--- config.mk ---
export PLATFORM = ihp-sg13g2
export DESIGN_NAME = spike_synapse
export DESIGN_NICKNAME = d
export VERILOG_FILES = /design/src/rtl/spike_synapse.sv
export SDC_FILE = /design/constraint.sdc
export NUM_CORES = 1
export LEC_CHECK = 0
export BUFFER_PORTS_ARGS = -buffer_cell sg13g2_buf_2
export CAP_MARGIN = 20
export CORE_UTILIZATION = 55
export DETAILED_ROUTE_END_ITERATION = 10
export HOLD_SLACK_MARGIN = 0.08
export PLACE_DENSITY = 0.74
export SETUP_SLACK_MARGIN = 0.05
export SYNTH_ARGS = -nofsm -noshare
export SYNTH_HDL_FRONTEND = slang
export SYNTH_SLANG_ARGS = --single-unit
--- constraint.sdc ---
create_clock -name clk -period 3.58 [get_ports clk]
set_clock_uncertainty 0.15 [all_clocks]
set_input_delay 0.179 -clock clk [delete_from_list [all_inputs] [get_ports clk]]
set_output_delay 0.179 -clock clk [all_outputs]
set_load 0.01 [all_outputs]
--- src/rtl/spike_synapse.sv ---
// Weighted spike-integrating synapse. Leaky current accumulator with per-input
// signed weights, clamped to an unsigned 8-bit current, plus an event counter.
module spike_synapse #(
   parameter int                N_IN        = 4,
   parameter int                DECAY_SHIFT = 2,
   parameter logic signed [7:0] WEIGHT_INIT = 8'sd32,
   localparam int               AW          = (N_IN > 1) ? $clog2(N_IN) : 1
) (
   input  logic            clk,
   input  logic            rst_n,
   input  logic            ena,
   input  logic [N_IN-1:0] spike_in,
   input  logic            wt_wr,
   input  logic [AW-1:0]   wt_addr,
   input  logic [7:0]      wt_data,
   output logic [7:0]      current,
   output logic            sat_hi,
   output logic            sat_lo,
   output logic [7:0]      evt_cnt
);

   localparam int DATA_W  = 8;
   localparam int COEF_W  = 8;
   localparam int SUM_REQ = COEF_W + $clog2(N_IN + 1) + 2;
   localparam int ACC_W   = (SUM_REQ > 12) ? SUM_REQ : 12;

   localparam logic signed [ACC_W-1:0] U8_MAX = ACC_W'(255);
   localparam logic signed [ACC_W-1:0] U8_MIN = '0;

   logic signed [COEF_W-1:0] w [N_IN];

   logic [DATA_W-1:0]       leak_p0;
   logic signed [ACC_W-1:0] wsum_p0;
   logic signed [ACC_W-1:0] nxt_p0;
   logic [7:0]              pop_p0;
   logic                    wr_ok_p0;

   function automatic logic [DATA_W-1:0] sat_u8(input logic signed [ACC_W-1:0] v);
      if (v > U8_MAX)
         return {DATA_W{1'b1}};
      else if (v < U8_MIN)
         return '0;
      else
         return v[DATA_W-1:0];
   endfunction

   function automatic logic [DATA_W-1:0] leak_of(input logic [DATA_W-1:0] c);
      logic [DATA_W-1:0] l;
      l = c >> DECAY_SHIFT;
      // A nonzero current always leaks by at least one so it reaches zero.
      if ((c != '0) && (l == '0))
         l = DATA_W'(1);
      return l;
   endfunction

   // Stage p0: leak, weighted spike sum and popcount from current state.
   always_comb begin
      leak_p0 = leak_of(current);
      wsum_p0 = '0;
      pop_p0  = '0;
      for (int i = 0; i < N_IN; i++) begin
         if (spike_in[i]) begin
            wsum_p0 = wsum_p0 + ACC_W'(w[i]);
            pop_p0  = pop_p0 + 8'(spike_in[i]);
         end
      end
      nxt_p0   = $signed(ACC_W'(current)) - $signed(ACC_W'(leak_p0)) + wsum_p0;
      wr_ok_p0 = wt_wr && (32'(wt_addr) < N_IN);
   end

   // Registered outputs; weights written after this edge's sum used the old value.
   always_ff @(posedge clk or negedge rst_n) begin
      if (!rst_n) begin
         current <= '0;
         sat_hi  <= 1'b0;
         sat_lo  <= 1'b0;
         evt_cnt <= '0;
         for (int i = 0; i < N_IN; i++)
            w[i] <= WEIGHT_INIT;
      end else begin
         if (ena) begin
            current <= sat_u8(nxt_p0);
            sat_hi  <= (nxt_p0 > U8_MAX);
            sat_lo  <= (nxt_p0 < U8_MIN);
            evt_cnt <= evt_cnt + pop_p0;
         end
         if (wr_ok_p0)
            w[wt_addr] <= $signed(wt_data);
      end
   end

endmodule
==> summary.md, run 1 <==
| Metric | Value |
|---|---|
| Status | finished clean |
| CP Class | reg2reg |
| Skew-Pair Late Insertion Delay | ~0.24 ns |
| WL/cell | around 23 um |
| Fill cells | between 900 and 1000 |
| Compound-Gate Fraction of Synth Area | about a fifth |
| Setup repair after global routing missed its margin | true |
| Mux cell area share after synthesis | under 10% |
| Synthesis-stage register bit count | 50 |
| Min-Delay Path Class | reg2reg |
| FF+latch area | about 0.0025 mm^2 |
| Synth unique cells | 39 |
| Core box area | approximately 0.017 mm^2 |
| Clock sinks | 50 |
| Max-fanout violation count | 0 |
| CP max-delay cell | and4_2 |
| Initial detailed-routing violation count | about 380 |
| Die Y | 167 um |
| RR Startpoint | w[16] |
| Tapcells | 0 |
| Largest family of logic cells by synthesized area | simple AND/OR/NAND/NOR gates |
| Synth Area per Inst | about 13 um^2 |
| Final hold vios | 0 |
| Stages on the worst setup path | 21 |
| Share of layout cells above drive strength 1 | about an eighth |
| Cell Chain, Critical Path | buf_8, a22oi_1, or3_1, a21o_2, a21o_2, and3_2, o21ai_1, buf_1, a21oi_2, a221oi_1, and4_2, buf_1, nor2_1, nand2_1, nand4_1, xnor2_1, a221oi_1, nand3b_1, buf_4, a221oi_1, or3_1 |
| Finished Layout Cells | 848 |
| Final min period | between 3 and 4 ns |
| CP endpoint | current[1] |
| Antenna Nets Post-Route | 0 |
| Leak pwr | approximately 0.44 uW |
| FF-to-FF End | current[1] |
| Gr usage total | 9.03% |
| Critical Path Max Stage Delay | between 0.2 and 0.3 ns |
| Max Cap Violations | 0 |
| Placed cell count | roughly 770 |
| Final wirelength | a little under 20000 um |
| Worst R2R Setup Slack | approximately 0.058 ns |
| Vias per cell | between 6 and 7 |
| Final worst path period share | between 90% and 100% |
| Worst-Margin Slew | 0.493 ns |
| Startpoint type of the worst setup path | flip-flop |
| Post-Synthesis Cell Area | around 0.0096 mm^2 |
| N_diodes | 0 |
| Worst rel slew slack | about four fifths |
| DP Worst Slack | -0.0439 ns |
| Syn Nets | 760 |
| Worst VDD drop | roughly 6.3 mV |
| Final setup fails | 0 |
| Buffers plus inverters on the worst setup path | 4 |
| Die area | approximately 0.028 mm^2 |
| Final worst slack | 0.0580 ns |
| Crit. Startpoint | w[16] |
| Routability congestion estimate | 0.469 |
| CTS tree | done |
| Largest net degree at the start of global routing | 9 |
| Synth-to-Final Area Change | 10.9% |
| Vias in the first global route | 5258 |
| Width of the die | 167 um |
| Grt ovf | 0 |
| Simple logic cell fraction of the synthesized area | between 30% and 40% |
| Multi-input logic area | 0.00642 mm^2 |
| Top Family by Delay on Critical Path | compound AO/OA/AOI/OAI gates |
| Xor/xnor cell area share of the yosys netlist | 6.06% |
| Worst Path Max Fanout | 8 |
| FF-to-FF path depth | 21 |
| H-tree level count | 3 |
| Fmax | approximately 0.28 GHz |
| # nets final | around 860 |
| HPWL Detailed | between 10000 and 15000 um |
| Commonest non-fill, non-tap cell in the layout | buf_1 |
| First-pass GRT wire length | about 31000 um |
| Sequential area share after synthesis | between 20% and 30% |
| Critical Path RT | 3.56 ns |
| Port buffer count | 35 |
| Max clock buf depth | 2 |
| CTS buffer count | 9 |
| Commonest non-fill, non-tap cells in the layout | buf_1 (96), nand2_1 (65), nor2_1 (51) |
| CTS clk-pin slew, worst paths | roughly 0.050 ns |
| Final Slew Violations | 0 |
| Most frequent cell on the critical path | a221oi_1 |
| Initial Util | between 50 and 60% |
| Vias | between 5000 and 6000 |
| Post-Synthesis Cells | roughly 740 |
| Crit path capture type | flip-flop |
| Root Buffer | buf_4 |
| Final core occ | 62.8% |
| # rows | 34 |
| Ports | 36 |
| Drc violations | 0 |
| Total power | 3480 uW |
| WP data arrival | 3.50 ns |
| DR pass1 iterations | 4 |
| Antenna violations before repair | 0 |
| Synthesis Warnings | 1 |
| Pwr dens | 328 mW/mm^2 |
[cell usage after synthesis]
| master | number | area, um^2 |
|---|---|---|
| o21ai_1 | 46 | 417 |
| nand3_1 | 33 | 299 |
| inv_2 | 1 | 7.26 |
| buf_4 | 12 | 174 |
| or3_2 | 1 | 14.5 |
| and4_1 | 7 | 102 |
| nor2_1 | 53 | 385 |
| nor2b_1 | 15 | 136 |
| and3_1 | 4 | 50.8 |
| and3_2 | 2 | 25.4 |
| nor4_2 | 2 | 43.5 |
| nand2_2 | 4 | 43.5 |
| a21oi_1 | 47 | 426 |
| nand3b_1 | 7 | 88.9 |
| nor4_1 | 18 | 196 |
| or4_1 | 3 | 43.5 |
| nand4_1 | 18 | 196 |
| or3_1 | 15 | 191 |
| nand2b_1 | 28 | 254 |
| mux2_2 | 1 | 20.0 |
| xor2_1 | 12 | 174 |
| buf_2 | 10 | 90.7 |
| nand2_1 | 67 | 486 |
| nor3_1 | 27 | 245 |
| mux2_1 | 35 | 635 |
| nor3_2 | 1 | 16.3 |
| inv_1 | 29 | 158 |
| buf_1 | 44 | 319 |
| and2_1 | 24 | 218 |
| buf_8 | 3 | 70.8 |
| nor2_2 | 1 | 10.9 |
| a21o_1 | 31 | 394 |
| xnor2_1 | 28 | 406 |
| and2_2 | 2 | 21.8 |
| or2_1 | 16 | 145 |
| a21oi_2 | 6 | 87.1 |
| a22oi_1 | 9 | 97.6 |
| dfrbpq_1 | 50 | 2450 |
| a221oi_1 | 30 | 435 |
[worst min-delay path by stage]
| stage | endpoint | cells after the start | from |
|---|---|---|---|
| 5_1_grt | evt_cnt[7] | 1 | evt_cnt[7] |
| 2_1_floorplan | w[29] | 1 | wt_data[5] |
| 3_3_place_gp | evt_cnt[7] | 1 | evt_cnt[7] |
| 4_1_cts | evt_cnt[7] | 1 | evt_cnt[7] |
| 6_report | evt_cnt[4] | 1 | evt_cnt[4] |
| 3_5_place_dp | evt_cnt[7] | 1 | evt_cnt[7] |
[power breakdown]
group	internal [uW]	total [uW]	switching, uW
Sequential	979	1100	125
Combinational	1010	2130	1130
Clock	98.2	243	144
Total	2080	3480	1400
[cell type report]
class	count	area share, %
Sequential cell	50	23.1
Timing Repair Buffer	160	13.3
Inverter	30	1.56
Clock buffer	9	1.23
Multi-Input combinational cell	593	60.5
Clock inverter	6	0.308
[routing by layer]
layer	wire (um)	global-route usage [%]
Metal5	0	0
Metal4	1210	0.213
Metal3	7810	13.0
Metal2	10200	24.3
[cell families after synthesis]
logic type	Yosys count
compound gates	169
mux	36
buf+inv	99
flops	50
xor+xnor	40
simple gates	348
[flip-flops by register name, summed over array words and instances (netlist names)]
register	flops
w	32
current	8
sat_hi	1
sat_lo	1
evt_cnt	8
[worst reg2reg max path, stage delays in order (launching register included)]
cell,delay (ns)
dfrbpq_2,0.23
buf_8,0.09
a22oi_1,0.12
or3_1,0.22
a21o_2,0.20
a21o_2,0.18
and3_2,0.11
o21ai_1,0.15
buf_1,0.12
a21oi_2,0.06
a221oi_1,0.21
and4_2,0.26
buf_1,0.09
nor2_1,0.04
nand2_1,0.04
nand4_1,0.17
xnor2_1,0.19
a221oi_1,0.24
nand3b_1,0.16
buf_4,0.13
a221oi_1,0.15
or3_1,0.10
[repair_timing]
item,4_1_cts,5_1_grt
resized for setup,1,37
hold buffers,14,0
endpoints found under the hold margin,38,0
pin swaps,6,60
setup endpoints to repair,7,10
setup buffers,9,45
[stage by stage]
stage                     hold WS (ns)  cell area (um^2)  TNS [ns]
after global routing             0.161             10600     -1.14
after detailed placement         0.125              9650    -0.204
after CTS                        0.145             10100         0
final                            0.144             10600         0
after global placement           0.121              9650         0
after floorplan                  0.101              9570         0
Power figures use the tool's default switching activity.
==> inputs of run 2 (changes only) <==
- CORE_UTILIZATION: 55 -> 27
- PLACE_DENSITY: 0.74 -> default
==> run 2 against run 1 <==
Via count decreased by 7.2%. Flip-flop and latch count unchanged. First-iteration DRC count decreased by 26%. Worst setup slack improved by 0.18 ns. Largest cell class unchanged. Global-route usage decreased by 4.2 points. Clock-buffer cell count unchanged. Sequential power about the same. Highest routed layer unchanged. Critical path depth increased by 3.
==> summary.md, run 2 (same netlist as run 1, synthesis figures left out) <==
| Metric | Value |
|---|---|
| Status | finished clean |
| Width of the die | around 220 um |
| Final setup fails | 0 |
| Antenna Nets Post-Route | 0 |
| Ports | 36 |
| Clock sinks | 50 |
| FF+latch area | 0.00246 mm^2 |
| Crit path capture type | flip-flop |
| Die Y | about 220 um |
| Commonest non-fill, non-tap cell in the layout | buf_1 |
| Root Buffer | buf_8 |
| Tapcells | 0 |
| CTS buffer count | 9 |
| Worst VDD drop | 5.88 mV |
| Max Cap Violations | 0 |
| Vias | approximately 5300 |
| Regs by FF count | w x32, current x8, evt_cnt x8 |
| Synth-to-Final Area Change | 9.06% |
| Grt ovf | 0 |
| Die area | 0.0499 mm^2 |
| CTS tree | done |
| Leak pwr | about 1.6 uW |
| Multi-input logic area | between 0.006 and 0.007 mm^2 |
| Vias in the first global route | about 5000 |
| Routability congestion estimate | around 0.45 |
| Vias per cell | about 6.5 |
| Metal4 wire length | 530 um |
| WL/cell | about 22 um |
| Final Slew Violations | 0 |
| Share of layout cells above drive strength 1 | roughly an eighth |
| Worst-Margin Slew | about 0.40 ns |
| Final wirelength | between 15000 and 20000 um |
| Fill cells | roughly 2400 |
| Worst Path Max Fanout | 8 |
| Metal3 wire len | around 8100 um |
| Pwr dens | 334 mW/mm^2 |
| Drc violations | 0 |
| Gr usage total | between 4 and 5% |
| DP Worst Slack | approximately 0.050 ns |
| Final hold vios | 0 |
| Port buffer count | 35 |
| Startpoint type of the worst setup path | flip-flop |
| # nets final | 840 |
| Initial Util | 27.5% |
| Largest net degree at the start of global routing | 9 |
| Total power | 3490 uW |
| Min-Delay Path Class | in2async |
| First-pass GRT wire length | between 20000 and 30000 um |
| Antenna violations before repair | 0 |
| Setup repair after global routing missed its margin | true |
| Final worst slack | 0.239 ns |
| Critical Path RT | 3.49 ns |
| WL Metal2 | roughly 9900 um |
| Commonest non-fill, non-tap cells in the layout | buf_1 (80), nand2_1 (66), nor2_1 (51) |
| # rows | between 40 and 50 |
| Core box area | approximately 0.035 mm^2 |
| Max-fanout violation count | 0 |
| N_diodes | 0 |
| HPWL Detailed | 14400 um |
| Max clock buf depth | 2 |
| Fmax | about 0.30 GHz |
| Final worst path period share | approximately 93% |
| Final min period | 3.34 ns |
| Biggest register | w |
| Skew-Pair Late Insertion Delay | ~0.18 ns |
| DR pass1 iterations | 5 |
| Flip-flop count of the largest register after layout | 32 |
| H-tree level count | 3 |
| CTS clk-pin slew, worst paths | around 0.030 ns |
| WP data arrival | approximately 3.3 ns |
| CP Class | reg2reg |
| Initial detailed-routing violation count | around 280 |
| Worst rel slew slack | between 80% and 90% |
## run 2: repair_timing
| action | 4_1_cts | 5_1_grt |
|---|---|---|
| endpoints found under the hold margin | 32 | 0 |
| setup endpoints to repair | 5 | 10 |
| setup buffers | 3 | 34 |
| gates cloned | 0 | 0 |
| gates resized for setup | 2 | 27 |
| pin swaps | 1 | 39 |
| hold buffers | 9 | 0 |
## run 2: worst max-delay path: stages (launching register included)
cell and delay [ns]:
dfrbpq_2 0.22, and2_2 0.12, mux2_1 0.16, a221oi_1 0.19, a221oi_1 0.12, buf_2 0.13
buf_2 0.08, or2_1 0.10, a21o_1 0.11, a221oi_1 0.15, buf_2 0.13, buf_1 0.09
a21oi_1 0.06, nor4_1 0.19, nor4_2 0.09, xnor2_1 0.13, a22oi_1 0.13, buf_1 0.11
or2_1 0.11, a221oi_1 0.17, nand3b_1 0.12, buf_4 0.12, buf_1 0.07, a21o_1 0.10
nand3_1 0.06
## run 2: cell type report
| class | count | area share, % |
|---|---|---|
| Clock buffer | 9 | 2.03 |
| Timing Repair Buffer | 138 | 11.3 |
| Inverter | 30 | 1.58 |
| Clock inverter | 6 | 0.313 |
| Multi-Input combinational cell | 593 | 61.2 |
| Sequential cell | 50 | 23.5 |
## run 2: through the flow
stage | hold slack (ns) | utilization, % | instances | area (um^2) | TNS [ns]
after floorplan | 0.101 | - | 742 | 9570 | 0
after global placement | 0.119 | 27.8 | 765 | 9650 | 0
after detailed placement | 0.123 | 27.8 | 765 | 9650 | 0
after CTS | 0.0858 | 29.0 | 792 | 10100 | 0
after global routing | 0.0906 | 30.0 | 826 | 10400 | -0.109
final | 0.0945 | 30.0 | 826 | 10400 | 0
## run 2: worst paths after layout
path	slack (ns)	to	start	cells after the start
max in group asynchronous	2.30	w[0]	rst_n	4
worst min-delay path	0.09	w[30]	rst_n	1
worst max-delay path	0.24	current[0]	w[16]	24
worst min register to register	0.13	evt_cnt[7]	evt_cnt[7]	1
min in group clk	0.13	evt_cnt[7]	evt_cnt[7]	1
worst max register to register	0.24	current[0]	w[16]	24
## run 2: power by group
part           switching, uW  internal, uW  total, uW
sequential               125           983       1110
combinational           1060           976       2040
clock                    154           190        346
total                   1340          2150       3490
## run 2: routing by layer
metal | up-vias | share of wire, % | GRT usage [%]
Metal5 | - | 0 | 0
Metal4 | 0 | 2.9 | 0
Metal3 | 121 | 44 | 7.69
Metal2 | 2411 | 53 | 12.0
Metal1 | 2813 | - | -
==> inputs of run 3 (changes only) <==
- CELL_PAD_IN_SITES_DETAIL_PLACEMENT: default -> 2
- CELL_PAD_IN_SITES_GLOBAL_PLACEMENT: default -> 2
- PLACE_DENSITY_LB_ADDON: default -> 0.1
- SLEW_MARGIN: default -> 30
==> run 3 against run 2 <==
Worst setup slack lost 0.15 ns. Register-to-register slack lost 0.15 ns. Non-clock buffer count grew 20. Final cell count grew 2.4%. First-iteration DRC count shrank 14%. Die area is the same. Fmax shrank 4.3%. Flip-flop and latch count is the same. Clock-buffer cell count is the same. Global-route usage grew 1.5 points. Critical endpoint is now current[3]. Highest routed layer unchanged.
==> summary.md, run 3 (same netlist as run 1, synthesis figures left out) <==
| Metric | Value |
|---|---|
| Share of layout cells above drive strength 1 | around an eighth |
| Clock sinks | 50 |
| CTS buffer count | 9 |
| Min-Delay Path Class | in2reg |
| Biggest register | w |
| Crit. Startpoint | w[16] |
| Drc violations | 0 |
| Final Slew Violations | 0 |
| DP Worst Slack | -0.0944 ns |
| Routability congestion estimate | 0.466 |
| H-tree level count | 3 |
| Ports | 36 |
| Root Buffer | buf_8 |
| Regs by FF count | w x32, current x8, evt_cnt x8 |
| Commonest non-fill, non-tap cells in the layout | buf_1 (93), nand2_1 (66), nor2_1 (52) |
| Worst Path Max Fanout | 7 |
| # nets final | 860 |
| Fill cells | 2562 |
| Final setup fails | 0 |
| Max-fanout violation count | 0 |
| Final TNS setup | 0 ns |
| N_diodes | 0 |
| WL/cell | about 28 um |
| Max Cap Violations | 0 |
| Max clock buf depth | 2 |
| WP data arrival | roughly 3.4 ns |
| CTS clk-pin slew, worst paths | 0.04 ns |
| Commonest non-fill, non-tap cell in the layout | buf_1 |
| Gr usage total | 6.32% |
| Final min period | roughly 3.5 ns |
| DR pass1 iterations | 4 |
| Tapcells | 0 |
| Vias | between 5000 and 6000 |
| Core box area | ~0.035 mm^2 |
| Worst VDD drop | 4.45 mV |
| Final hold vios | 0 |
| Status | finished clean |
| Die area | ~0.050 mm^2 |
| Initial Util | between 20 and 30% |
| Grt ovf | 0 |
| Initial detailed-routing violation count | approximately 240 |
| Largest net degree at the start of global routing | 9 |
| Width of the die | about 220 um |
| Worst hold slack | ~0.12 ns |
| Multi-input logic area | 0.00638 mm^2 |
| Worst rel slew slack | between 70% and 80% |
| CTS tree | done |
| Worst-Margin Slew | about 0.55 ns |
| First-pass GRT wire length | 38100 um |
| CP Class | reg2reg |
| Antenna violations before repair | 0 |
| Flip-flop count of the largest register after layout | 32 |
| Die Y | between 200 and 250 um |
| Worst hold start | wt_wr |
| Startpoint type of the worst setup path | flip-flop |
| Skew-Pair Late Insertion Delay | around 0.19 ns |
| Antenna Nets Post-Route | 0 |
| Fmax | 0.286 GHz |
| Synth-to-Final Area Change | 11.0% |
| Setup repair after global routing missed its margin | true |
| RR Startpoint | w[16] |
| Final worst slack | 0.0883 ns |
| HPWL Detailed | 19000 um |
| Port buffer count | 35 |
| Vias in the first global route | 5850 |
| Crit path capture type | flip-flop |
| Pwr dens | ~340 mW/mm^2 |
| Total power | 3630 uW |
| Critical Path RT | roughly 3.5 ns |
| Vias per cell | between 6 and 7 |
| Leak pwr | between 1.5 and 2 uW |
| # rows | 49 |
| Final wirelength | ~24000 um |
| FF+latch area | around 0.0025 mm^2 |
| Final worst path period share | 97.5% |
run 3: final timing paths:
check	endpoint	depth (start not counted)	slack [ns]
worst max register to register	current[3]	21	0.09
worst min-delay path	w[0]	3	0.12
worst max-delay path	current[3]	21	0.09
worst min register to register	evt_cnt[7]	1	0.13
min in group asynchronous	w[22]	2	0.42
max in group asynchronous	current[0]	5	2.09
run 3: report_power, final:
group          switching, uW  internal, uW  total [uW]
logic                   1160           999        2160
registers                131           983        1110
clock network            166           190         358
total                   1450          2170        3630
run 3: metrics by stage:
stage                     std cells  instance area (um^2)  utilization, %
after floorplan                 742                  9570               -
after global placement          780                  9780            28.1
after detailed placement        780                  9780            28.1
after CTS                       819                 10300            29.7
after global routing            846                 10600            30.6
final                           846                 10600            30.6
run 3: what timing repair did:
item | in CTS | in global routing
pin swaps | 11 | 47
hold endpoints to repair | 37 | 0
setup endpoints to repair | 10 | 10
hold buffers | 10 | 0
gates resized for setup | 11 | 20
setup buffers | 14 | 28
run 3: layer usage:
layer   global-route usage [%]  share of wire (%)  wire length (um)
Metal5                       0                  0                 0
Metal4                       0               0.96               228
Metal3                    9.50                 42              9930
Metal2                    16.6                 57             13700
run 3: cell type report:
class | count | area share [%]
repair buffers | 158 | 13.0
clock inverters | 6 | 0.307
clock buffers | 9 | 2.00
inverters | 30 | 1.55
flip-flops and latches | 50 | 23.1
multi-input cells | 593 | 60.1
run 3: critical path, stage by stage, from the launching register on:
cell and delay (ns):
dfrbpq_2 0.22, and2_2 0.13, mux2_1 0.16, a221oi_1 0.21, a221oi_1 0.15, buf_2 0.13
o21ai_1 0.19, a21o_1 0.16, a22oi_1 0.09, a221oi_1 0.24, and4_2 0.27, buf_1 0.09
o21ai_1 0.06, a21o_1 0.12, nand4_1 0.07, buf_2 0.10, mux2_1 0.16, a221oi_1 0.13
nand3b_1 0.15, buf_2 0.14, a221oi_1 0.16, or3_1 0.10
